`src/rtl/alu_ctrl_pkg.sv`:
```
// alu_ctrl_pkg
// Shared definitions for the ALU-sharing arbiter: datapath widths, opcode
// encodings, the controller state enum and the per-opcode EXEC length.
package alu_ctrl_pkg;

  localparam int DATA_W = 16;
  localparam int OP_W   = 3;

  localparam logic [OP_W-1:0] OP_ADD     = 3'b000;
  localparam logic [OP_W-1:0] OP_SUB     = 3'b001;
  localparam logic [OP_W-1:0] OP_MUL     = 3'b010;
  localparam logic [OP_W-1:0] OP_DIV     = 3'b011;
  localparam logic [OP_W-1:0] OP_OR      = 3'b100;
  localparam logic [OP_W-1:0] OP_NOR     = 3'b101;
  localparam logic [OP_W-1:0] OP_NAND    = 3'b110;
  localparam logic [OP_W-1:0] OP_ILLEGAL = 3'b111;

  typedef enum logic [1:0] {
    IDLE = 2'd0,
    EXEC = 2'd1,
    RESP = 2'd2
  } state_e;

  // Number of cycles the operands are held on the ALU inputs for an opcode.
  // Multiply and divide get their configured multicycle windows, everything
  // else (including the illegal opcode) completes in one cycle.
  function automatic int unsigned op_cycles(input logic [OP_W-1:0] op,
                                            input int unsigned     mul_n,
                                            input int unsigned     div_n);
    int unsigned n;
    n = 1;
    if (op == OP_MUL) n = mul_n;
    if (op == OP_DIV) n = div_n;
    return n;
  endfunction

endpackage

```
`src/rtl/rr_arbiter_2.sv`:
```
// rr_arbiter_2
// Two-way round-robin grant, purely combinational. The last-served pointer
// is held by the parent; this block only decides who wins this cycle.
//   valid0_i, valid1_i : requester valids
//   last_i             : index of the requester served most recently
//   grant_o            : one-hot grant (bit N = requester N), zero if none
module rr_arbiter_2 (
  input  logic       valid0_i,
  input  logic       valid1_i,
  input  logic       last_i,
  output logic [1:0] grant_o
);

  always_comb begin
    grant_o = 2'b00;
    if (valid0_i && valid1_i) begin
      // Tie goes to the requester that was not served last.
      grant_o = last_i ? 2'b01 : 2'b10;
    end else if (valid0_i) begin
      grant_o = 2'b01;
    end else if (valid1_i) begin
      grant_o = 2'b10;
    end
  end

endmodule

```
`src/rtl/alu_arbiter.sv`:
```
// alu_arbiter
// Shares one external combinational 16-bit ALU between two requesters.
// A round-robin winner's operands/opcode are registered onto the ALU inputs
// and held for an opcode-dependent number of cycles, then the result with
// zero/error flags is returned to the winner over a valid/ready channel.
//   clk, rst_n                       : clock, async active-low reset
//   reqN_valid/_ready/_a/_b/_op      : request channel of requester N
//   respN_valid/_ready/_result/_zero/_err : response channel of requester N
//   alu_a, alu_b, alu_op             : registered ALU inputs
//   alu_result                       : combinational ALU output
module alu_arbiter
  import alu_ctrl_pkg::*;
#(
  parameter int MUL_CYCLES = 2,
  parameter int DIV_CYCLES = 4
) (
  input  logic              clk,
  input  logic              rst_n,

  input  logic              req0_valid,
  output logic              req0_ready,
  input  logic [DATA_W-1:0] req0_a,
  input  logic [DATA_W-1:0] req0_b,
  input  logic [OP_W-1:0]   req0_op,

  input  logic              req1_valid,
  output logic              req1_ready,
  input  logic [DATA_W-1:0] req1_a,
  input  logic [DATA_W-1:0] req1_b,
  input  logic [OP_W-1:0]   req1_op,

  output logic              resp0_valid,
  input  logic              resp0_ready,
  output logic [DATA_W-1:0] resp0_result,
  output logic              resp0_zero,
  output logic              resp0_err,

  output logic              resp1_valid,
  input  logic              resp1_ready,
  output logic [DATA_W-1:0] resp1_result,
  output logic              resp1_zero,
  output logic              resp1_err,

  output logic [DATA_W-1:0] alu_a,
  output logic [DATA_W-1:0] alu_b,
  output logic [OP_W-1:0]   alu_op,
  input  logic [DATA_W-1:0] alu_result
);

  localparam int CNT_MAX = (MUL_CYCLES > DIV_CYCLES) ? MUL_CYCLES : DIV_CYCLES;
  // Counter holds N-1 at most, so $clog2(CNT_MAX) bits suffice.
  localparam int CNT_W   = (CNT_MAX > 1) ? $clog2(CNT_MAX) : 1;

  state_e             state_q, state_d;
  logic [CNT_W-1:0]   cnt_q, cnt_d;
  logic               owner_q, owner_d;
  logic               last_q, last_d;
  logic [DATA_W-1:0]  a_q, a_d;
  logic [DATA_W-1:0]  b_q, b_d;
  logic [OP_W-1:0]    op_q, op_d;
  logic [DATA_W-1:0]  res_q, res_d;
  logic               zero_q, zero_d;
  logic               err_q, err_d;

  logic [1:0]         grant;
  logic [OP_W-1:0]    op_sel;
  logic               resp_rdy_sel;

  rr_arbiter_2 u_rr (
    .valid0_i (req0_valid),
    .valid1_i (req1_valid),
    .last_i   (last_q),
    .grant_o  (grant)
  );

  assign op_sel       = grant[1] ? req1_op : req0_op;
  assign resp_rdy_sel = owner_q ? resp1_ready : resp0_ready;

  always_comb begin
    state_d = state_q;
    cnt_d   = cnt_q;
    owner_d = owner_q;
    last_d  = last_q;
    a_d     = a_q;
    b_d     = b_q;
    op_d    = op_q;
    res_d   = res_q;
    zero_d  = zero_q;
    err_d   = err_q;

    case (state_q)
      IDLE: begin
        if (grant != 2'b00) begin
          owner_d = grant[1];
          a_d     = grant[1] ? req1_a : req0_a;
          b_d     = grant[1] ? req1_b : req0_b;
          op_d    = op_sel;
          cnt_d   = CNT_W'(op_cycles(op_sel, MUL_CYCLES, DIV_CYCLES) - 1);
          state_d = EXEC;
        end
      end

      EXEC: begin
        if (cnt_q == '0) begin
          // Error cases override the ALU value; zero is derived from the
          // captured result, so forced error results never flag zero.
          if (op_q == OP_ILLEGAL) begin
            res_d  = '0;
            zero_d = 1'b0;
            err_d  = 1'b1;
          end else if ((op_q == OP_DIV) && (b_q == '0)) begin
            res_d  = '1;
            zero_d = 1'b0;
            err_d  = 1'b1;
          end else begin
            res_d  = alu_result;
            zero_d = (alu_result == '0);
            err_d  = 1'b0;
          end
          last_d  = owner_q;
          state_d = RESP;
        end else begin
          cnt_d = cnt_q - CNT_W'(1);
        end
      end

      RESP: begin
        if (resp_rdy_sel) state_d = IDLE;
      end

      default: state_d = IDLE;
    endcase
  end

  always_ff @(posedge clk or negedge rst_n) begin
    if (!rst_n) begin
      state_q <= IDLE;
      cnt_q   <= '0;
      owner_q <= 1'b0;
      last_q  <= 1'b1;
      a_q     <= '0;
      b_q     <= '0;
      op_q    <= OP_ADD;
      res_q   <= '0;
      zero_q  <= 1'b0;
      err_q   <= 1'b0;
    end else begin
      state_q <= state_d;
      cnt_q   <= cnt_d;
      owner_q <= owner_d;
      last_q  <= last_d;
      a_q     <= a_d;
      b_q     <= b_d;
      op_q    <= op_d;
      res_q   <= res_d;
      zero_q  <= zero_d;
      err_q   <= err_d;
    end
  end

  // Readys are combinational from the valids; gating with rst_n keeps them
  // low while reset is asserted even if a requester holds valid high.
  assign req0_ready   = rst_n & (state_q == IDLE) & grant[0];
  assign req1_ready   = rst_n & (state_q == IDLE) & grant[1];

  assign resp0_valid  = (state_q == RESP) & ~owner_q;
  assign resp1_valid  = (state_q == RESP) &  owner_q;
  assign resp0_result = res_q;
  assign resp1_result = res_q;
  assign resp0_zero   = zero_q;
  assign resp1_zero   = zero_q;
  assign resp0_err    = err_q;
  assign resp1_err    = err_q;

  assign alu_a        = a_q;
  assign alu_b        = b_q;
  assign alu_op       = op_q;

endmodule

```
`config.mk`:
```
export PLATFORM = ihp-sg13g2
export DESIGN_NAME = alu_arbiter
export DESIGN_NICKNAME = d
export VERILOG_FILES = /design/src/rtl/alu_ctrl_pkg.sv /design/src/rtl/rr_arbiter_2.sv /design/src/rtl/alu_arbiter.sv
export SDC_FILE = /design/constraint.sdc
export NUM_CORES = 1
export LEC_CHECK = 0
export ABC_CLOCK_PERIOD_IN_PS = 1200
export BUFFER_PORTS_ARGS = -buffer_cell sg13g2_buf_2
export CORE_UTILIZATION = 25
export CTS_BUF_LIST = sg13g2_buf_8
export CTS_CLUSTER_SIZE = 7
export DETAILED_ROUTE_END_ITERATION = 12
export PLACE_DENSITY = 0.48
export SYNTH_ARGS = -nofsm -noshare
export SYNTH_HDL_FRONTEND = slang
export SYNTH_SLANG_ARGS = --single-unit
```
`constraint.sdc`:
```
create_clock -name clk -period 1.2 [get_ports clk]
set_input_delay 0.24 -clock clk [delete_from_list [all_inputs] [get_ports clk]]
set_output_delay 0.24 -clock clk [all_outputs]
set_load 0.01 [all_outputs]
```
==> impl_metrics.ini, run 1 <==
[hold_path]
hold_class = in -> reg
hold_path_startpoint = alu_result[5]

[setup_path]
critical_path_arrival_ns = 0.91
crit_path_max_fanout = 3
rr_startpoint = alu_b[1]
slowest_delay_ns = 0.19
cp.buffers_inverters = 2
cpLargestDelayFamily = simple AND/OR/NAND/NOR gates
cp-startpoint = last_q
cp-start-kind = flop
required_ns = 0.96
end_kind = output port
crit_chain = nand2b_1 > and2_2 > buf_8 > and3_1 > buf_2
crit_slowest_cell = dfrbpq_2
crit_type = reg -> out

[placement]
io_buffer_count = 166
place_congestion = 0.573
dp_hpwl_um = 11700
dp.cells = 423

[outcome]
violations = max-fanout violations
status = complete, but fails checks

[sta]
fmax_mhz = 869
slew_violations = 0
layout_min_cycle_time_ns = 1.15
setup_viol = 0
worst_slew_pin_slew_ns = 0.264
hold_violations = 0
fin_skew_ns = 0.00422
drv_fanout = 1
max_slew_margin = 0.895
hold_slack_ns = 0.229
post-route-period-util = 0.958
grt_setup_unrepaired = yes

[pwr]
vdd_drop_max_mv = 8.62
p_leak_nw = 895
power.density_mw_per_mm2 = 1220

[floorplanning]
core.rowCount = 38
core_mm2 = 0.0210
die_h_um = 182
die-width_um = 182
die-area_mm2 = 0.0331
start_util = 0.257
nWellTaps = 0
io_pins = 167

[logic_synthesis]
seq_area_frac_synth = 0.536
synth.avg_cell_area_um2 = 21.4
synth_area_mm2 = 0.00540
syn_inst = 252
synth.top_cells.by_area = dfrbpq_1 54%, mux2_1 24%, a22oi_1 3.6%
ys.flop_type = dfrbpq_1
yosysTopAreaCellShare = 0.536
yosys.cell_types.count = 30
syn_nets = 344
synth_top_cell_by_area = dfrbpq_1
yosysWarningCount = 1
synth_seq_cells = 59

[global_routing]
grt_usage = 0.0581
grt-ovfl-total = 0
antenna_found_initial = 0
grt_pass1_wl_um = 20800
grt_max_degree = 17
grt_pass1_vias = 2833

[cts]
cts_buffer_depth = 2
clock_latency_ns = 0.22
cts_tree = done
clkSinkCount = 59
htreeDepth = 4
clkTransAtPathRegs_ns = 0.03
clockRootBuffer = buf_8
cts_inserted_buffers = 17

[cells_and_area]
drive_above_1_share = 0.499
final_cells = 451
diodes = 0
nets = 540
areaGrowthSynthToFinish_pct = 39.7
fill_cells = 1370

[detailed_routing]
drt_wl_total_um = 14200
drt-vias-per-instance = 5.31
wire_per_inst_um = 31.4
first_pass_iters = 4
drcViolationCount = 0
drt.antenna.violating_nets = 0
drt_iter0_drc = 147
vias = 2396

[flow_run]
maxCapViolCount = 0
[per-layer routing]
layer	part of all wire	wire length (um)	up-vias	track usage
Metal5	0	0	-	0
Metal4	0.00071	10	0	0
Metal3	0.50	7040	4	0.104
Metal2	0.50	7110	1053	0.130
Metal1	-	-	1339	-
[cells in the mapped netlist, types with 3 or more instances]
| cell | count |
|---|---|
| o21ai_1 | 8 |
| buf_2 | 8 |
| dfrbpq_1 | 59 |
| a22oi_1 | 18 |
| nor4_1 | 6 |
| buf_1 | 21 |
| nand4_1 | 3 |
| nand2b_1 | 5 |
| nand2_2 | 10 |
| nor2_1 | 6 |
| nand2_1 | 11 |
| mux2_1 | 71 |
[cell families after synthesis]
logic type	share of synthesized area
muxes	0.242
DFF	0.536
and+or+nand+nor	0.107
buffers and inverters	0.0619
AOI/OAI and AO/OA	0.0530
[registers in the layout, indices dropped and copies added, names as in the netlist]
| name | flops |
|---|---|
| alu_a | 16 |
| last_q | 1 |
| owner_q | 1 |
| alu_b | 16 |
| alu_op | 3 |
| state_q | 2 |
| resp0_zero | 1 |
| resp0_err | 1 |
| resp0_result | 16 |
| cnt_q | 2 |
[power by group]
part	internal, mW	switching, mW
clock network	1.04	0.583
logic	1.78	1.38
registers	4.01	0.421
[worst register-to-register path, delay by kind of cell (launching register included)]
kind / cells / stage delay [ns]
buffers and inverters: 2 / 0.21
flip-flops: 1 / 0.19
AND/OR/NAND/NOR: 5 / 0.62
[final cells by class]
type,count,area (um^2),share of cell area
flip-flops and latches,59,2900,0.384
multi-input cells,158,2190,0.290
repair buffers,210,2020,0.268
clock buffers,17,401,0.0532
clock inverters,5,27.2,0.00361
inverters,2,10.9,0.00144
[cell usage in the layout, fill, tap and decap left out, types with 7 or more instances in the layout]
cell type and count:
o21ai_1 8, inv_1 7, a22oi_1 18, nand2_1 10
buf_1 23, buf_8 26, buf_2 173, nand2_2 11
dfrbpq_1 56, mux2_1 71
[final timing paths]
check	cells past startpoint	slack, ns	end
worst min-delay path	3	0.23	resp0_result[5]
worst max-delay path	5	0.05	req1_ready
worst min register to register	2	0.30	last_q
max in group asynchronous	3	0.54	alu_b[3]
min in group asynchronous	2	0.36	alu_b[15]
worst max register to register	7	0.05	resp0_result[2]
[repair_timing]
item	4_1_cts	5_1_grt
setup endpoints to repair	19	21
pin swaps	2	0
setup buffers	3	3
hold buffers	0	0
gates resized for setup	3	10
[through the flow]
step	instance area (um^2)	total power [mW]	util	worst slack, ns	setup TNS, ns
2_1_floorplan	5400	6.14	-	0.102	0
3_5_place_dp	7000	7.62	0.333	-0.171	-1.37
5_1_grt	7540	9.74	0.359	-0.0369	-0.444
6_report	7540	9.22	0.359	0.0499	0
3_3_place_gp	6990	7.59	0.333	0.0101	0
4_1_cts	7470	9.30	0.355	0.0242	0
No activity file was read; power rests on OpenSTA's default activity.
==> run 2: changes to the inputs <==
- RECOVER_POWER: unset -> 50
==> run 2 against run 1 <==
Against the previous run: the run still ends with max-fanout violations unresolved; setup slack hardly changed; global-route usage stayed put; total power is 0.30% lower; fmax hardly changed.
==> impl_metrics.ini, run 2 (synthesis gave the netlist of run 1 again) <==
[cts]
cts_tree = done
hold_buffers = 0
htreeDepth = 4
clock_latency_ns = 0.22
cts_buffer_depth = 2
clockRootBuffer = buf_8
clkTransAtPathRegs_ns = 0.03
clkSinkCount = 59
cts_inserted_buffers = 17

[global_routing]
grt_pass1_vias = 2833
grt_pass1_wl_um = 20800
grt_max_degree = 17
grt-ovfl-total = 0
grt_usage = 0.0581
antenna_found_initial = 0

[placement]
io_buffer_count = 166
place_congestion = 0.573
dp_hpwl_um = 11700
place_ws_ns = -0.171

[detailed_routing]
drt_wl_total_um = 14200
highest_layer = Metal4
first_pass_iters = 4
drcViolationCount = 0
drt-vias-per-instance = 5.32
routed-wl-metal4_um = 10
drt_iter0_drc = 142
wl_metal2_um = 7100
drt.antenna.violating_nets = 0
metal3_length_um = 7060
wire_per_inst_um = 31.4
vias = 2400

[pwr]
power.density_mw_per_mm2 = 1220
vdd_drop_max_mv = 8.92
p_leak_nw = 895

[sta]
drv_fanout = 1
fmax_mhz = 869
hold_slack_ns = 0.229
setup_tns_ns = 0
worst_slew_pin_slew_ns = 0.264
post-route-period-util = 0.959
grt_setup_unrepaired = yes
fin_skew_ns = 0.00422
max_slew_margin = 0.895
hold_violations = 0
setup_ws_ns = 0.0494
layout_min_cycle_time_ns = 1.15
setup_viol = 0
slew_violations = 0

[setup_path]
cp-start-kind = flop
slowest_delay_ns = 0.19
end_kind = output port
crit_path_max_fanout = 3
crit_slowest_cell = dfrbpq_2
critical_path_arrival_ns = 0.91
required_ns = 0.96
crit_chain = nand2b_1 > and2_2 > buf_8 > and3_1 > buf_2
crit_type = reg -> out

[cells_and_area]
final_core_utilization = 0.357
diodes = 0
areaGrowthSynthToFinish_pct = 39.2
drive_above_1_share = 0.472
nets = 540
layout_commonest_cell = buf_2
fill_cells = 1375
layout_common_cells = 162 x buf_2, 71 x mux2_1, 56 x dfrbpq_1, 35 x buf_1, 26 x buf_8

[floorplanning]
core_mm2 = 0.0210
die-width_um = 182
die_h_um = 182
core.rowCount = 38
start_util = 0.257
nWellTaps = 0
io_pins = 167
die-area_mm2 = 0.0331

[outcome]
status = complete, but fails checks
violations = max-fanout violations

[hold_path]
hold_class = in -> reg

[flow_run]
maxCapViolCount = 0
[run 2: cell types whose count changed in the layout (fill, tap and decap cells not counted)]
cell	before	now
buf_4	5	4
buf_2	173	162
buf_1	23	35
[run 2: worst max-delay path, delay by kind of cell, from the launching register on]
family	cells	cell delay (ns)
buffers and inverters	2	0.17
AND/OR/NAND/NOR	3	0.33
flip-flops	1	0.19
[run 2: worst paths after layout]
path,from,end,slack [ns],cells past startpoint
setup / recovery,last_q,req1_ready,0.05,5
hold / removal,alu_result[5],resp0_result[5],0.23,3
setup reg to reg,alu_b[1],resp0_result[2],0.05,7
hold reg to reg,last_q,last_q,0.30,2
max in group asynchronous,rst_n,alu_b[0],0.38,3
min in group asynchronous,rst_n,alu_a[11],0.43,2
[run 2: repair_timing]
| action | 4_1_cts | 5_1_grt |
|---|---|---|
| setup buffers | 3 | 3 |
| pin swaps | 2 | 0 |
| setup endpoints to repair | 19 | 21 |
| hold endpoints to repair | 0 | 0 |
| resized for setup | 3 | 10 |
[run 2: report_power, final]
group	switching (mW)	total (mW)	internal (mW)
clock	0.583	1.62	1.04
sequential	0.421	4.43	4.01
combinational	1.38	3.14	1.76
[run 2: cell type report]
class / instances / area (um^2) / area share
clock buffers: 17 / 401 / 0.0534
multi-input cells: 158 / 2190 / 0.291
inverters: 2 / 10.9 / 0.00145
repair buffers: 210 / 1990 / 0.265
clock inverters: 5 / 27.2 / 0.00362
flip-flops and latches: 59 / 2900 / 0.385
[run 2: metrics by stage]
stage	area, um^2	cells	power [mW]
after CTS	7470	448	9.30
after global placement	6990	422	7.59
after global routing	7520	451	9.72
after floorplan	5400	252	6.14
final	7520	451	9.19
after detailed placement	7000	423	7.62
[run 2: metal layers]
metal / vias to the layer above / global-route usage
Metal1: 1339 / -
Metal5: - / 0
Metal3: 4 / 0.104
Metal4: 0 / 0
Metal2: 1057 / 0.130
==> run 3: changes to the inputs <==
- GPL_ROUTABILITY_DRIVEN: unset -> 0
- PLACE_DENSITY: 0.48 -> 0.54
==> run 3 against run 2 <==
Against the previous run: the run still ends with max-fanout violations unresolved; critical path depth increased by 1; combinational power decreased by 3%; flip-flop and latch count unchanged; first-iteration DRC count decreased by 51%; total power decreased by 1.2%; sequential share of layout area increased by 0.33 points; clock skew decreased by 0.0016 ns; sequential power decreased by 0.9%; setup slack improved by 0.0094 ns; register-to-register slack about the same; critical path type is now reg -> reg; largest cell class unchanged.
==> impl_metrics.ini, run 3 (synthesis gave the netlist of run 1 again) <==
[floorplanning]
start_util = 0.257
core.rowCount = 38
io_pins = 167
die-width_um = 182
nWellTaps = 0
die_h_um = 182
die-area_mm2 = 0.0331
core_mm2 = 0.0210

[detailed_routing]
wl_metal2_um = 7540
vias = 2410
metal3_length_um = 6440
drt_wl_total_um = 14000
drt.antenna.violating_nets = 0
wire_per_inst_um = 31.0
drcViolationCount = 0
routed-wl-metal4_um = 20
drt_iter0_drc = 70
first_pass_iters = 4
drt-vias-per-instance = 5.33

[sta]
fin_skew_ns = 0.00261
slew_violations = 0
hold_violations = 0
layout_min_cycle_time_ns = 1.14
grt_setup_unrepaired = yes
max_slew_margin = 0.907
hold_slack_ns = 0.230
fmax_mhz = 876
post-route-period-util = 0.951
setup_tns_ns = 0
drv_fanout = 1
worst_slew_pin_slew_ns = 0.233
setup_viol = 0

[placement]
dp_hpwl_um = 11800
io_buffer_count = 166

[setup_path]
slowest_delay_ns = 0.23
rr_worst_depth = 6
setup.worst_path.end = resp0_result[12]
end_kind = flop
cp-start-kind = flop
crit_chain = or4_1 > nor4_2 > nand4_1 > or2_2 > buf_8 > nand2_2
cp-startpoint = alu_b[1]
cpLargestDelayFamily = simple AND/OR/NAND/NOR gates
reg2reg_slack_ns = 0.06
crit_type = reg -> reg
r2r-end = resp0_result[12]
critical_path_arrival_ns = 1.25
crit_slowest_cell = or2_2
rr_startpoint = alu_b[1]
required_ns = 1.30
crit_path_max_fanout = 7
cp.buffers_inverters = 1
worstSetupPathDepth = 6

[pwr]
power.density_mw_per_mm2 = 1220
p_leak_nw = 898
vdd_drop_max_mv = 9.63

[cts]
htreeDepth = 4
hold_buffers = 0
cts_inserted_buffers = 17
cts_tree = done
cts_buffer_depth = 2
clockRootBuffer = buf_8
clkSinkCount = 59
clock_latency_ns = 0.22
clkTransAtPathRegs_ns = 0.03

[cells_and_area]
drive_above_1_share = 0.418
layout_commonest_cell = buf_2
areaGrowthSynthToFinish_pct = 37.9
final-seq-area_mm2 = 0.00289
multi_input_area_mm2 = 0.00219
fill_cells = 1359
layout_common_cells = 140 x buf_2, 71 x mux2_1, 60 x buf_1, 58 x dfrbpq_1, 23 x buf_8
nets = 541
diodes = 0

[global_routing]
antenna_found_initial = 0
grt_pass1_wl_um = 20700
grt_max_degree = 17
grt_usage = 0.0571
grt_pass1_vias = 2763
grt-ovfl-total = 0

[hold_path]
hold_path_startpoint = alu_result[4]
hold_class = in -> reg

[flow_run]
maxCapViolCount = 0

[outcome]
violations = max-fanout violations
status = complete, but fails checks
## run 3: cell types whose count changed in the layout (fill, tap and decap cells not counted), sizes merged
cell / change
buf: +1
## run 3: metrics by stage
step	power, mW	utilization	setup slack [ns]	cells	area, um^2
6_report	9.08	0.354	0.0588	452	7440
2_1_floorplan	6.14	-	0.102	252	5400
4_1_cts	9.28	0.354	0.00556	449	7450
3_3_place_gp	7.59	0.334	0.0520	428	7030
3_5_place_dp	7.61	0.334	0.0206	428	7030
5_1_grt	9.61	0.354	-0.0551	452	7440
## run 3: worst min-delay path: stages
cell     delay, ns
buf_2         0.06
a22oi_1       0.05
nand2_1       0.04
## run 3: layout make-up
class | instances | area share
clock buffers | 17 | 0.0539
clock inverters | 5 | 0.00366
inverters | 2 | 0.00146
multi-input cells | 158 | 0.294
flip-flops and latches | 59 | 0.389
repair buffers | 211 | 0.258
## run 3: power by group
group          switching [mW]  total (mW)  internal [mW]
logic                    1.39        3.06           1.68
clock network           0.585        1.63           1.04
registers               0.387        4.39           4.00
total                    2.36        9.08           6.72
## run 3: worst min path at each step
stage,to,cells after the start
after floorplan,last_q,2
after global routing,resp0_result[11],3
after CTS,resp0_result[4],3
after global placement,resp0_zero,2
after detailed placement,resp0_zero,2
final,resp0_result[4],3
## run 3: timing repair
item,CTS,global route
resized for setup,1,8
endpoints found under the setup margin,1,17
setup buffers,0,3
pin swaps,0,2
## run 3: per-layer routing
layer,GRT usage,up-vias,share of wire
Metal1,-,1334,-
Metal2,0.137,1064,0.54
Metal3,0.0955,12,0.46
Metal4,0,0,0.0014
Metal5,0,-,0
